File: config.mk
export PLATFORM = asap7
export DESIGN_NAME = event_encoder
export DESIGN_NICKNAME = d
export VERILOG_FILES = /design/src/rtl/event_encoder.sv
export SDC_FILE = /design/constraint.sdc
export NUM_CORES = 1
export LEC_CHECK = 0
export BUFFER_PORTS_ARGS = -buffer_cell BUFx4_ASAP7_75t_R
export CAP_MARGIN = 20
export CORE_ASPECT_RATIO = 1.1
export CORE_UTILIZATION = 40
export CORNER = BC
export CTS_BUF_LIST = BUFx8_ASAP7_75t_R
export DETAILED_ROUTE_END_ITERATION = 10
export GPL_TIMING_DRIVEN = 1
export PLACE_DENSITY = 0.59
export SETUP_SLACK_MARGIN = 10.0
export SYNTH_ARGS = -nofsm -noshare
export SYNTH_HDL_FRONTEND = slang
export SYNTH_SLANG_ARGS = --single-unit
File: constraint.sdc
# times in ps, capacitances in fF
create_clock -name i_clk -period 435 [get_ports i_clk]
set_input_delay 21.75 -clock i_clk [delete_from_list [all_inputs] [get_ports i_clk]]
set_output_delay 21.75 -clock i_clk [all_outputs]
set_load 10 [all_outputs]
File: src/rtl/event_encoder.sv
`default_nettype none
// ============================================================================
// Module   : event_encoder
// Purpose  : Front end of the recorder's 16-bit input-event bus. Synchronizes
//            and debounces the four push-buttons, samples the slide switches,
//            and runs the transport state machine. Each accepted press becomes
//            a single-cycle event word {code[3:0], speed[1:0], param[3:0],
//            inter, 5'b0}.
// Ports    : i_clk    - system clock (50 MHz)
//            i_rst    - asynchronous active-low reset
//            i_key_n  - raw push-buttons, active-low
//                       (0 RECORD, 1 PLAY/PAUSE, 2 STOP, 3 SET_SPEED)
//            i_sw     - raw slide switches ([3:0] param, [5:4] speed, [6] inter)
//            i_stop   - one-cycle end-of-playback/record pulse, forces IDLE
//            o_event  - registered event word, zero when no event
//            o_state  - registered transport state
//                       (00 IDLE, 01 RECORDING, 10 PLAYING, 11 PAUSED)
// Options  : KEY_DEBOUNCE_EN - when defined, each key uses a counter-based
//            debouncer of DEBOUNCE_CYCLES; otherwise the synchronized level is
//            registered once.
// Revision : 1.0 - initial release
// ============================================================================
module event_encoder #(
    parameter int DEBOUNCE_CYCLES = 500000
) (
    input  logic        i_clk,
    input  logic        i_rst,
    input  logic [3:0]  i_key_n,
    input  logic [6:0]  i_sw,
    input  logic        i_stop,
    output logic [15:0] o_event,
    output logic [1:0]  o_state
);

    typedef enum logic [1:0] {
        S_IDLE  = 2'b00,
        S_REC   = 2'b01,
        S_PLAY  = 2'b10,
        S_PAUSE = 2'b11
    } state_t;

    localparam int         C_KEY_RECORD = 0;
    localparam int         C_KEY_PLAY   = 1;
    localparam int         C_KEY_STOP   = 2;
    localparam int         C_KEY_SPEED  = 3;

    localparam logic [3:0] C_CODE_NONE   = 4'd0;
    localparam logic [3:0] C_CODE_RECORD = 4'd1;
    localparam logic [3:0] C_CODE_PLAY   = 4'd2;
    localparam logic [3:0] C_CODE_PAUSE  = 4'd3;
    localparam logic [3:0] C_CODE_STOP   = 4'd4;
    localparam logic [3:0] C_CODE_SPEED  = 4'd5;

    if (DEBOUNCE_CYCLES < 1) begin : g_cfg_check
        $error("event_encoder: DEBOUNCE_CYCLES must be at least 1");
    end

    // ------------------------------------------------------------------
    // Two-flop synchronizers. Keys reset to released (1).
    // r_sync_vld marks when r_key_s2 carries a real input sample rather
    // than the reset value, so the arming logic below is not fooled.
    // ------------------------------------------------------------------
    logic [3:0] r_key_s1, r_key_s2;
    logic [6:0] r_sw_s1,  r_sw_s2;
    logic [1:0] r_sync_vld;

    always_ff @(posedge i_clk or negedge i_rst) begin
        if (!i_rst) begin
            r_key_s1   <= '1;
            r_key_s2   <= '1;
            r_sw_s1    <= '0;
            r_sw_s2    <= '0;
            r_sync_vld <= '0;
        end else begin
            r_key_s1   <= i_key_n;
            r_key_s2   <= r_key_s1;
            r_sw_s1    <= i_sw;
            r_sw_s2    <= r_sw_s1;
            r_sync_vld <= {r_sync_vld[0], 1'b1};
        end
    end

    // ------------------------------------------------------------------
    // Per-key debounced level
    // ------------------------------------------------------------------
    logic [3:0] w_deb;

    for (genvar k = 0; k < 4; k++) begin : g_key
`ifdef KEY_DEBOUNCE_EN
        localparam int               CNT_W      = $clog2(DEBOUNCE_CYCLES + 1);
        localparam logic [CNT_W-1:0] C_CNT_LAST = CNT_W'(DEBOUNCE_CYCLES - 1);

        logic [CNT_W-1:0] r_cnt;
        logic             r_lvl;

        // The counter holds the number of consecutive mismatching samples
        // already seen; the level flips on the DEBOUNCE_CYCLES-th one.
        always_ff @(posedge i_clk or negedge i_rst) begin
            if (!i_rst) begin
                r_cnt <= '0;
                r_lvl <= 1'b1;
            end else if (r_key_s2[k] != r_lvl) begin
                if (r_cnt == C_CNT_LAST) begin
                    r_lvl <= r_key_s2[k];
                    r_cnt <= '0;
                end else begin
                    r_cnt <= r_cnt + CNT_W'(1);
                end
            end else begin
                r_cnt <= '0;
            end
        end
`else
        logic r_lvl;

        always_ff @(posedge i_clk or negedge i_rst) begin
            if (!i_rst) begin
                r_lvl <= 1'b1;
            end else begin
                r_lvl <= r_key_s2[k];
            end
        end
`endif
        assign w_deb[k] = r_lvl;
    end

    // ------------------------------------------------------------------
    // Press detection. A key is armed only after it has been seen released
    // following reset, so a key held through reset never yields a press.
    // ------------------------------------------------------------------
    logic [3:0] r_deb_q;
    logic [3:0] r_armed;
    logic [3:0] w_press;

    always_ff @(posedge i_clk or negedge i_rst) begin
        if (!i_rst) begin
            r_deb_q <= '1;
            r_armed <= '0;
        end else begin
            r_deb_q <= w_deb;
            if (r_sync_vld[1]) begin
                r_armed <= r_armed | r_key_s2;
            end
        end
    end

    assign w_press = r_deb_q & ~w_deb & r_armed;

    // ------------------------------------------------------------------
    // Transport state machine
    // ------------------------------------------------------------------
    state_t      r_state, w_state_nxt;
    logic [15:0] r_event, w_event_nxt;
    logic [3:0]  w_code;

    always_ff @(posedge i_clk or negedge i_rst) begin
        if (!i_rst) begin
            r_state <= S_IDLE;
            r_event <= '0;
        end else begin
            r_state <= w_state_nxt;
            r_event <= w_event_nxt;
        end
    end

    // Priority: i_stop, then STOP > RECORD > PLAY/PAUSE > SET_SPEED, where
    // only presses legal in the current state compete. Losers are dropped.
    always_comb begin
        w_state_nxt = r_state;
        w_code      = C_CODE_NONE;
        if (i_stop) begin
            w_state_nxt = S_IDLE;
        end else if (w_press[C_KEY_STOP] && (r_state != S_IDLE)) begin
            w_state_nxt = S_IDLE;
            w_code      = C_CODE_STOP;
        end else if (w_press[C_KEY_RECORD] && (r_state == S_IDLE)) begin
            w_state_nxt = S_REC;
            w_code      = C_CODE_RECORD;
        end else if (w_press[C_KEY_PLAY] && (r_state != S_REC)) begin
            if (r_state == S_PLAY) begin
                w_state_nxt = S_PAUSE;
                w_code      = C_CODE_PAUSE;
            end else begin
                w_state_nxt = S_PLAY;
                w_code      = C_CODE_PLAY;
            end
        end else if (w_press[C_KEY_SPEED]) begin
            w_code = C_CODE_SPEED;
        end

        w_event_nxt = '0;
        if (w_code != C_CODE_NONE) begin
            w_event_nxt = {w_code, r_sw_s2[5:4], r_sw_s2[3:0], r_sw_s2[6], 5'b0};
        end
    end

    assign o_event = r_event;
    assign o_state = r_state;

endmodule
`default_nettype wire

-- Word level (Yosys, flattened, before mapping)
Cells that the tools add are included.
- muxes and demuxes: 12
- equality and inequality tests: 2
- bitwise gates (word level): 4
- reduce and logical (&&, ||, !) cells: 7
- operators by type and width (cell ; number):
    16-bit 2-to-1 mux ; 1
    4-bit 2-to-1 mux ; 4
    4-bit bitwise AND ; 2
    2-bit 2-to-1 mux ; 4
    4-bit nonzero test ; 2
    4-bit inverter ; 1
    4-bit bitwise OR ; 1
    1-bit logical AND ; 3
    3-bit 2-to-1 mux ; 1
    2-bit equality test, second input constant ; 1
    2-bit zero test ; 1
    1-bit 2-to-1 mux ; 2
    2-bit by 1-bit != test with 1-bit output, second input constant ; 1
    2-bit nonzero test ; 1
- flip-flop bits (word level): 54
- logic and storage cells: 38
- output and inout port bits: 18
- input bits: 14

-- Depth between registers and ports, before layout
Gate-level depths: netlist of run 1.
- depth after elaboration: 10
- depth in mapped cells: 4
- depth with buffers taken out: 4

-- Least setup slack after synthesis of run 1
Ideal clock, no wire load.
- path type: reg-to-reg
- start point: reg r_state[0], in the netlist o_state[0]
- end point: reg r_event[12], in the netlist o_event[12]
- buffers on the path: 0
- required time: 420.1 ps
- period minus slack after synthesis: 171.2 ps
- cell stages (with the launch flop): 5
- setup slack: 263.8 ps
- setup time: 14.9 ps
- data arrival time: 156.3 ps
- cell sequence: DFFASRHQNx1 > INVx1 > OR5x1 > OA211x2 > NOR2x1
- word-level cells in the longest chain between the ends: 8
- elaborated cells between the ends (all ways): 14
- those cells by class: 2 x eq/ne; 6 x mux; 6 x reduce/logical
- RTL lines (element ; RTL line ; source):
    start: declaration ; 152 ; state_t r_state, w_state_nxt;
    start signal: assignment ; 161 ; r_state <= w_state_nxt;
    2-bit equality test / 2-bit by 1-bit != test with 1-bit output (equally long branches) ; 180, 179 ;
    1-bit 2-to-1 mux / 1-bit logical AND (equally long branches) ; 180, 179 ;
    4-bit 2-to-1 mux ; 179 ; end else if (w_press[C_KEY_PLAY] && (r_state != S_REC)) begin
    4-bit 2-to-1 mux ; 176 ; end else if (w_press[C_KEY_RECORD] && (r_state == S_IDLE)) begin
    4-bit 2-to-1 mux (*) ; 173 ; end else if (w_press[C_KEY_STOP] && (r_state != S_IDLE)) begin
    4-bit 2-to-1 mux (*) ; 171 ; if (i_stop) begin
    4-bit nonzero test ; 192 ; if (w_code != C_CODE_NONE) begin
    16-bit 2-to-1 mux (*) ; 192 ;
    net w_event_nxt[12] ; 153 ; logic [15:0] r_event, w_event_nxt;
    end signal: assignment ; 162 ; r_event <= w_event_nxt;
    end: declaration ; 153 ;
The timed path passes the listed nets; every way through them passes the cells marked *.
A chain may end at the register's enable or synchronous reset.

-- Worst setup path after layout of run 1
- start point: reg r_armed[1]
- end point: reg r_event[10], in the netlist o_event[10]
- word-level cells in the longest chain between the ends: 8
- RTL lines (element ; RTL line ; source):
    start: declaration ; 132 ; logic [3:0] r_armed;
    start signal: assignment ; 142 ; r_armed <= r_armed | r_key_s2;
    4-bit bitwise AND ; 147 ; assign w_press = r_deb_q & ~w_deb & r_armed;
    1-bit logical AND ; 179 ;
    4-bit 2-to-1 mux ; 179 ;
    4-bit 2-to-1 mux ; 176 ;
    4-bit 2-to-1 mux ; 173 ;
    4-bit 2-to-1 mux ; 171 ;
    4-bit nonzero test ; 192 ;
    16-bit 2-to-1 mux ; 192 ;
    net w_event_nxt[10] ; 153 ;
The timed path passes the listed nets, and every way through them passes these cells.

==> impl_metrics.ini, run 1 <==
[floorplanning]
rows = 29
ioPinCount = 32
start_util = 0.419
die-width_um = 9.40
die_height_um = 10.1
coreArea_um2 = 57.5
dieArea_um2 = 95.3

[detailed_routing]
drc = 0
routed_wl_um = 306
drt-vias-per-instance = 4.54
dr.first_iter.drc_count = 35
routed-wl-m3_um = 169
wire_per_inst_um = 1.05
postRouteAntennaNets = 0
route.m4.wl_um = 33
vias = 1320
first_pass_iters = 2
wl_m2_um = 91

[layout]
drive_gt1_frac = 0.300
area_growth_pct = 37.5
antennaDiodeCount = 0
nets = 247

[synth]
synth_top_area_share = 0.755
ys.flop_type = DFFASRHQNx1
ys_types = 20
synth_common_cells = DFFASRHQNx1 (48), INVx1 (39), AND3x2 (7), BUFx2 (6), NOR2x1 (5)
syn_area_um2 = 24.1
async_reset_ff_frac = 1.00
yosysTopAreaCell = DFFASRHQNx1
syn_inst = 131
synthMostInstantiatedCell = DFFASRHQNx1
yosys_warnings = 1
synth_area_leaders = DFFASRHQNx1 (76%), INVx1 (7.1%), AND3x2 (3.0%), OAI21x1 (1.9%), BUFx2 (1.8%)
ys_seq_elements = 48
avgSynthCellArea_um2 = 0.184
ys_seq_area_frac = 0.755

[clock_tree]
tritoncts = done
cts_hold_repair.buffers = 12
cts_setup_buffers = 0
clkLatencyLatePin_ps = 37
cts_buffer_depth = 2
cts_root_buf = BUFx8
cts_buffers = 5
clock_sinks = 48
clkSlewWorstSetupHoldPaths_ps = 13
htree_levels = 2
post_cts_resized = 0

[critical_path]
required_ps = 467
criticalPathCategory = reg -> reg
worst_setup_path_start_kind = flip-flop
end_kind = flip-flop
cp_max_fo = 7
critical_path_arrival_ps = 189

[pwr]
p_total_mw = 0.313
powerDensity_nw_per_um2 = 9450
ir_drop_v = 0.00220
cellLeakagePower_nw = 13.2

[placement]
gp_congestion = 0.479
port_buffers = 25
hpwl_um = 227

[status]
status = complete, but fails checks
violations = hold timing

[sta]
fmax_mhz = 6370
final_max_slew_viol_count = 0
min_period_ps = 157
post-route-period-util = 0.361
finalSetupViolCount = 0
worst_pin_slew_ps = 99.5
relSlewSlack = 0.689
finalHoldViolations = 2
rsz0062_at_grt = false
fin_worst_skew_ps = 2.28
hold-worst-slack_ps = -1.29
tns_ps = 0

[grt]
grt_pass1_wl_um = 522
grt_pass1_vias = 1274
grt_util_all_layers = 0.0436
grt_overflow_total = 0
grt_max_degree = 49

[min_path]
hp-class = in -> async

[run]
cap_violations = 0
==> cell usage in the layout (no fill, tap or decap), types with 2 or more instances in the layout <==
cell type / n
OR3x1: 2
DFFASRHQNx1: 48
BUFx8: 7
NOR2x1: 5
OR4x1: 2
OAI21x1: 4
AND2x2: 2
BUFx2: 23
TIEHIx1: 49
BUFx4: 25
NAND2x1: 2
TIELOx1: 6
INVx1: 39
AND3x1: 3
OA211x2: 3
AND3x2: 7
==> registers in the layout, summed over array words and instances, names as in the netlist, 4 cells and up <==
| register | count |
|---|---|
| o_event | 10 |
| r_sw_s1 | 7 |
| r_sw_s2 | 7 |
| g_key.r_lvl | 4 |
| r_armed | 4 |
| r_deb_q | 4 |
| r_key_s1 | 4 |
| r_key_s2 | 4 |
==> critical path, cell delays in order (launching register included) <==
cell and delay [ps]:
DFFASRHQNx1 50, NOR2x1 9, OA211x2 34, OR4x2 41, AND3x2 18
==> stage by stage <==
stage	setup slack, ps	utilization	instance area [um^2]	hold WS [ps]	cells
final	278	0.576	33.1	-1.29	291
after CTS	279	0.562	32.3	0.249	280
after floorplan	264	-	26.4	-4.04	184
after detailed placement	281	0.525	30.2	28.0	261
after global placement	283	0.525	30.2	28.0	261
after global routing	274	0.576	33.1	1.97	291
==> power by group <==
part / leakage, nW / internal [mW] / switching (mW) / total [mW]
logic: 6.52 / 0.0191 / 0.0317 / 0.0508
registers: 5.60 / 0.136 / 0.00445 / 0.140
clock network: 1.07 / 0.0727 / 0.0494 / 0.122
==> final cells by class <==
class	count	area [um^2]
Clock buffer	7	1.22
Fill cell	303	24.4
Inverter	40	1.79
Multi-Input combinational cell	35	3.57
Sequential cell	48	18.2
Tap cell	58	1.69
Tie cell	55	2.41
Timing Repair Buffer	48	4.23
==> metal layers <==
layer,track usage,share of wire,vias to the layer above
M2,0.0732,0.30,707
M6,0,0,0
M4,0.0260,0.11,20
M3,0.0962,0.55,67
M7,0,0,-
M1,-,-,526
M5,0.0178,0.039,0
==> worst paths after layout <==
path / startpoint / to / slack, ps / cells after the start
min: i_rst / r_sw_s1[3]$_DFF_PN0_ / -1 / 1
min reg2reg: r_key_s1[2]$_DFF_PN1_ / r_key_s2[2]$_DFF_PN1_ / 30 / 1
min in group i_clk: i_stop / o_event[14]$_DFF_PN0_ / 6 / 3
max: r_armed[1]$_DFFE_PN0P_ / o_event[10]$_DFF_PN0_ / 278 / 4
max in group asynchronous: i_rst / r_key_s2[1]$_DFF_PN1_ / 384 / 1
max reg2reg: r_armed[1]$_DFFE_PN0P_ / o_event[10]$_DFF_PN0_ / 278 / 4
==> kinds of logic (layout without fill, tap and decap cells) <==
logic type / count (synthesis) / after routing / share of synthesized area
AO/OA/AOI/OAI: 9 / 9 / 0.0430
buffers and inverters: 46 / 95 / 0.0926
flip-flops: 48 / 48 / 0.755
other: 2 / 55 / 0.00363
AND/OR/NAND/NOR: 26 / 26 / 0.105
(Power assumes the default switching activity.)
==> inputs of run 2 (changes only) <==
--- a/config.mk
+++ b/config.mk
@@ -13,7 +13,7 @@
 export CTS_BUF_LIST = BUFx8_ASAP7_75t_R
 export DETAILED_ROUTE_END_ITERATION = 10
 export GPL_TIMING_DRIVEN = 1
-export PLACE_DENSITY = 0.59
+export PLACE_DENSITY = 0.61
 export SETUP_SLACK_MARGIN = 10.0
 export SYNTH_ARGS = -nofsm -noshare
 export SYNTH_HDL_FRONTEND = slang
==> constraint.sdc (replaced) <==
# times in ps, capacitances in fF
create_clock -name i_clk -period 140 [get_ports i_clk]
set_input_delay 7 -clock i_clk [delete_from_list [all_inputs] [get_ports i_clk]]
set_output_delay 7 -clock i_clk [all_outputs]
set_load 10 [all_outputs]
==> impl_metrics.ini, run 2 (synthesis gave the netlist of run 1 again) <==
[detailed_routing]
drc = 0
routed-wl-m3_um = 174
routed_wl_um = 313
postRouteAntennaNets = 0
wl_m2_um = 96
dr.first_iter.drc_count = 58
first_pass_iters = 2
wire_per_inst_um = 1.00
drt-vias-per-instance = 4.48
vias = 1397
route.m4.wl_um = 27

[run]
cap_violations = 0

[layout]
largest_reg_flops = 10
antennaDiodeCount = 0
layout_commonest_cell = TIEHIx1
fin_cells = 312
nets = 267
layout_common_cells = TIEHIx1 (49), DFFASRHQNx1 (48), INVx1 (38), BUFx2 (38), BUFx4 (23)
area_growth_pct = 45.0
drive_gt1_frac = 0.362

[grt]
grtUsagem2 = 0.0707
grt_max_degree = 47
grt_pass1_wl_um = 534
grt_overflow_total = 0
busiest_layer = M3
grt_util_m3 = 0.102
gr-usage-m4 = 0.0212
grt_pass1_vias = 1366
grt_util_all_layers = 0.0448

[floorplanning]
die_height_um = 10.1
ioPinCount = 32
die-width_um = 9.40
rows = 29
dieArea_um2 = 95.3
start_util = 0.419
coreArea_um2 = 57.5

[critical_path]
path_depth = 4
slowest_stage = DFFASRHQNx1
end_kind = flip-flop
reg2regPathDepth = 4
worst_setup_path_start_kind = flip-flop
required_ps = 163
critical_path_arrival_ps = 176
cp_num_buf_inv = 0
cp_max_fo = 7
slowest_delay_ps = 56
criticalPathCategory = reg -> reg
crit_chain = AND2x2 -> AND3x1 -> OR4x2 -> AND3x2
cp_top_family = simple AND/OR/NAND/NOR gates

[clock_tree]
cts_buffers = 5
clkLatencyLatePin_ps = 37
clkSlewWorstSetupHoldPaths_ps = 13
htree_levels = 2
cts_root_buf = BUFx8
tritoncts = done
cts_buffer_depth = 2
clock_sinks = 48

[status]
violations = setup timing
status = complete, but fails checks

[pwr]
ir_drop_v = 0.00786
p_total_mw = 0.986
powerDensity_nw_per_um2 = 28200
cellLeakagePower_nw = 14.8

[sta]
tns_ps = -136
fin_worst_skew_ps = 1.95
fmax_mhz = 6530
min_period_ps = 153
rsz0062_at_grt = true
worst_pin_slew_ps = 104
finalWorstSetupSlack_ps = -13.1
finalHoldViolations = 0
relSlewSlack = 0.675
final_max_slew_viol_count = 0
post-route-period-util = 1.09
finalSetupViolCount = 12

[min_path]
hp-class = in -> reg
holdPathStages = 4

[placement]
dpl.cell_count = 265
port_buffers = 25
pre_cts_ws_ps = -11.1
gp_congestion = 0.487
hpwl_um = 219
==> run 2: cell count changes in the layout (fill, tap and decap cells not counted), sizes merged <==
cell / change
INV: +2
BUF: +19
==> run 2: layer usage <==
| layer | vias to the layer above | part of all wire |
|---|---|---|
| M1 | 567 | - |
| M2 | 752 | 0.31 |
| M3 | 60 | 0.56 |
| M4 | 18 | 0.086 |
| M5 | 0 | 0.048 |
| M6 | 0 | 0 |
| M7 | - | 0 |
==> run 2: area by class of cell <==
class	instances	area (um^2)
Sequential cell	48	18.2
Clock inverter	2	0.175
Tap cell	58	1.69
Timing Repair Buffer	68	6.02
Multi-Input combinational cell	35	3.57
Fill cell	297	22.6
Clock buffer	6	1.05
Inverter	40	1.82
Tie cell	55	2.41
==> run 2: where the power goes <==
group | internal [mW] | switching, mW
sequential | 0.421 | 0.0136
clock | 0.204 | 0.172
combinational | 0.0733 | 0.103
total | 0.698 | 0.288
==> run 2: worst register-to-register path, stage delays in order, from the launching register on <==
cell and delay (ps):
DFFASRHQNx1 56, AND2x2 23, AND3x1 20, OR4x2 19, AND3x2 22
==> run 2: final timing paths <==
check | to | slack [ps] | startpoint
max | o_event[7]$_DFF_PN0_ | -13 | o_state[1]$_DFFE_PN0P_
min | o_event[14]$_DFF_PN0_ | 3 | i_stop
max reg2reg | o_event[7]$_DFF_PN0_ | -13 | o_state[1]$_DFFE_PN0P_
min reg2reg | r_sw_s2[1]$_DFF_PN0_ | 30 | r_sw_s1[1]$_DFF_PN0_
max in group asynchronous | r_deb_q[2]$_DFF_PN1_ | 82 | i_rst
min in group asynchronous | r_sw_s1[6]$_DFF_PN0_ | 3 | i_rst
==> run 2: stage by stage <==
stage               hold slack (ps)   util  area, um^2
floorplan                     -18.8      -        26.4
CTS                            2.27  0.606        34.8
finish                         2.67  0.608        34.9
global placement               13.3  0.532        30.6
global route                   2.63  0.608        34.9
detailed placement             13.3  0.532        30.6
==> run 2: repair_timing <==
item | in CTS | in global routing
hold buffers | 38 | 0
setup buffers | 0 | 1
endpoints found under the setup margin | 14 | 14
endpoints found under the hold margin | 44 | 0
pin swaps | 4 | 1
resized for setup | 7 | 0
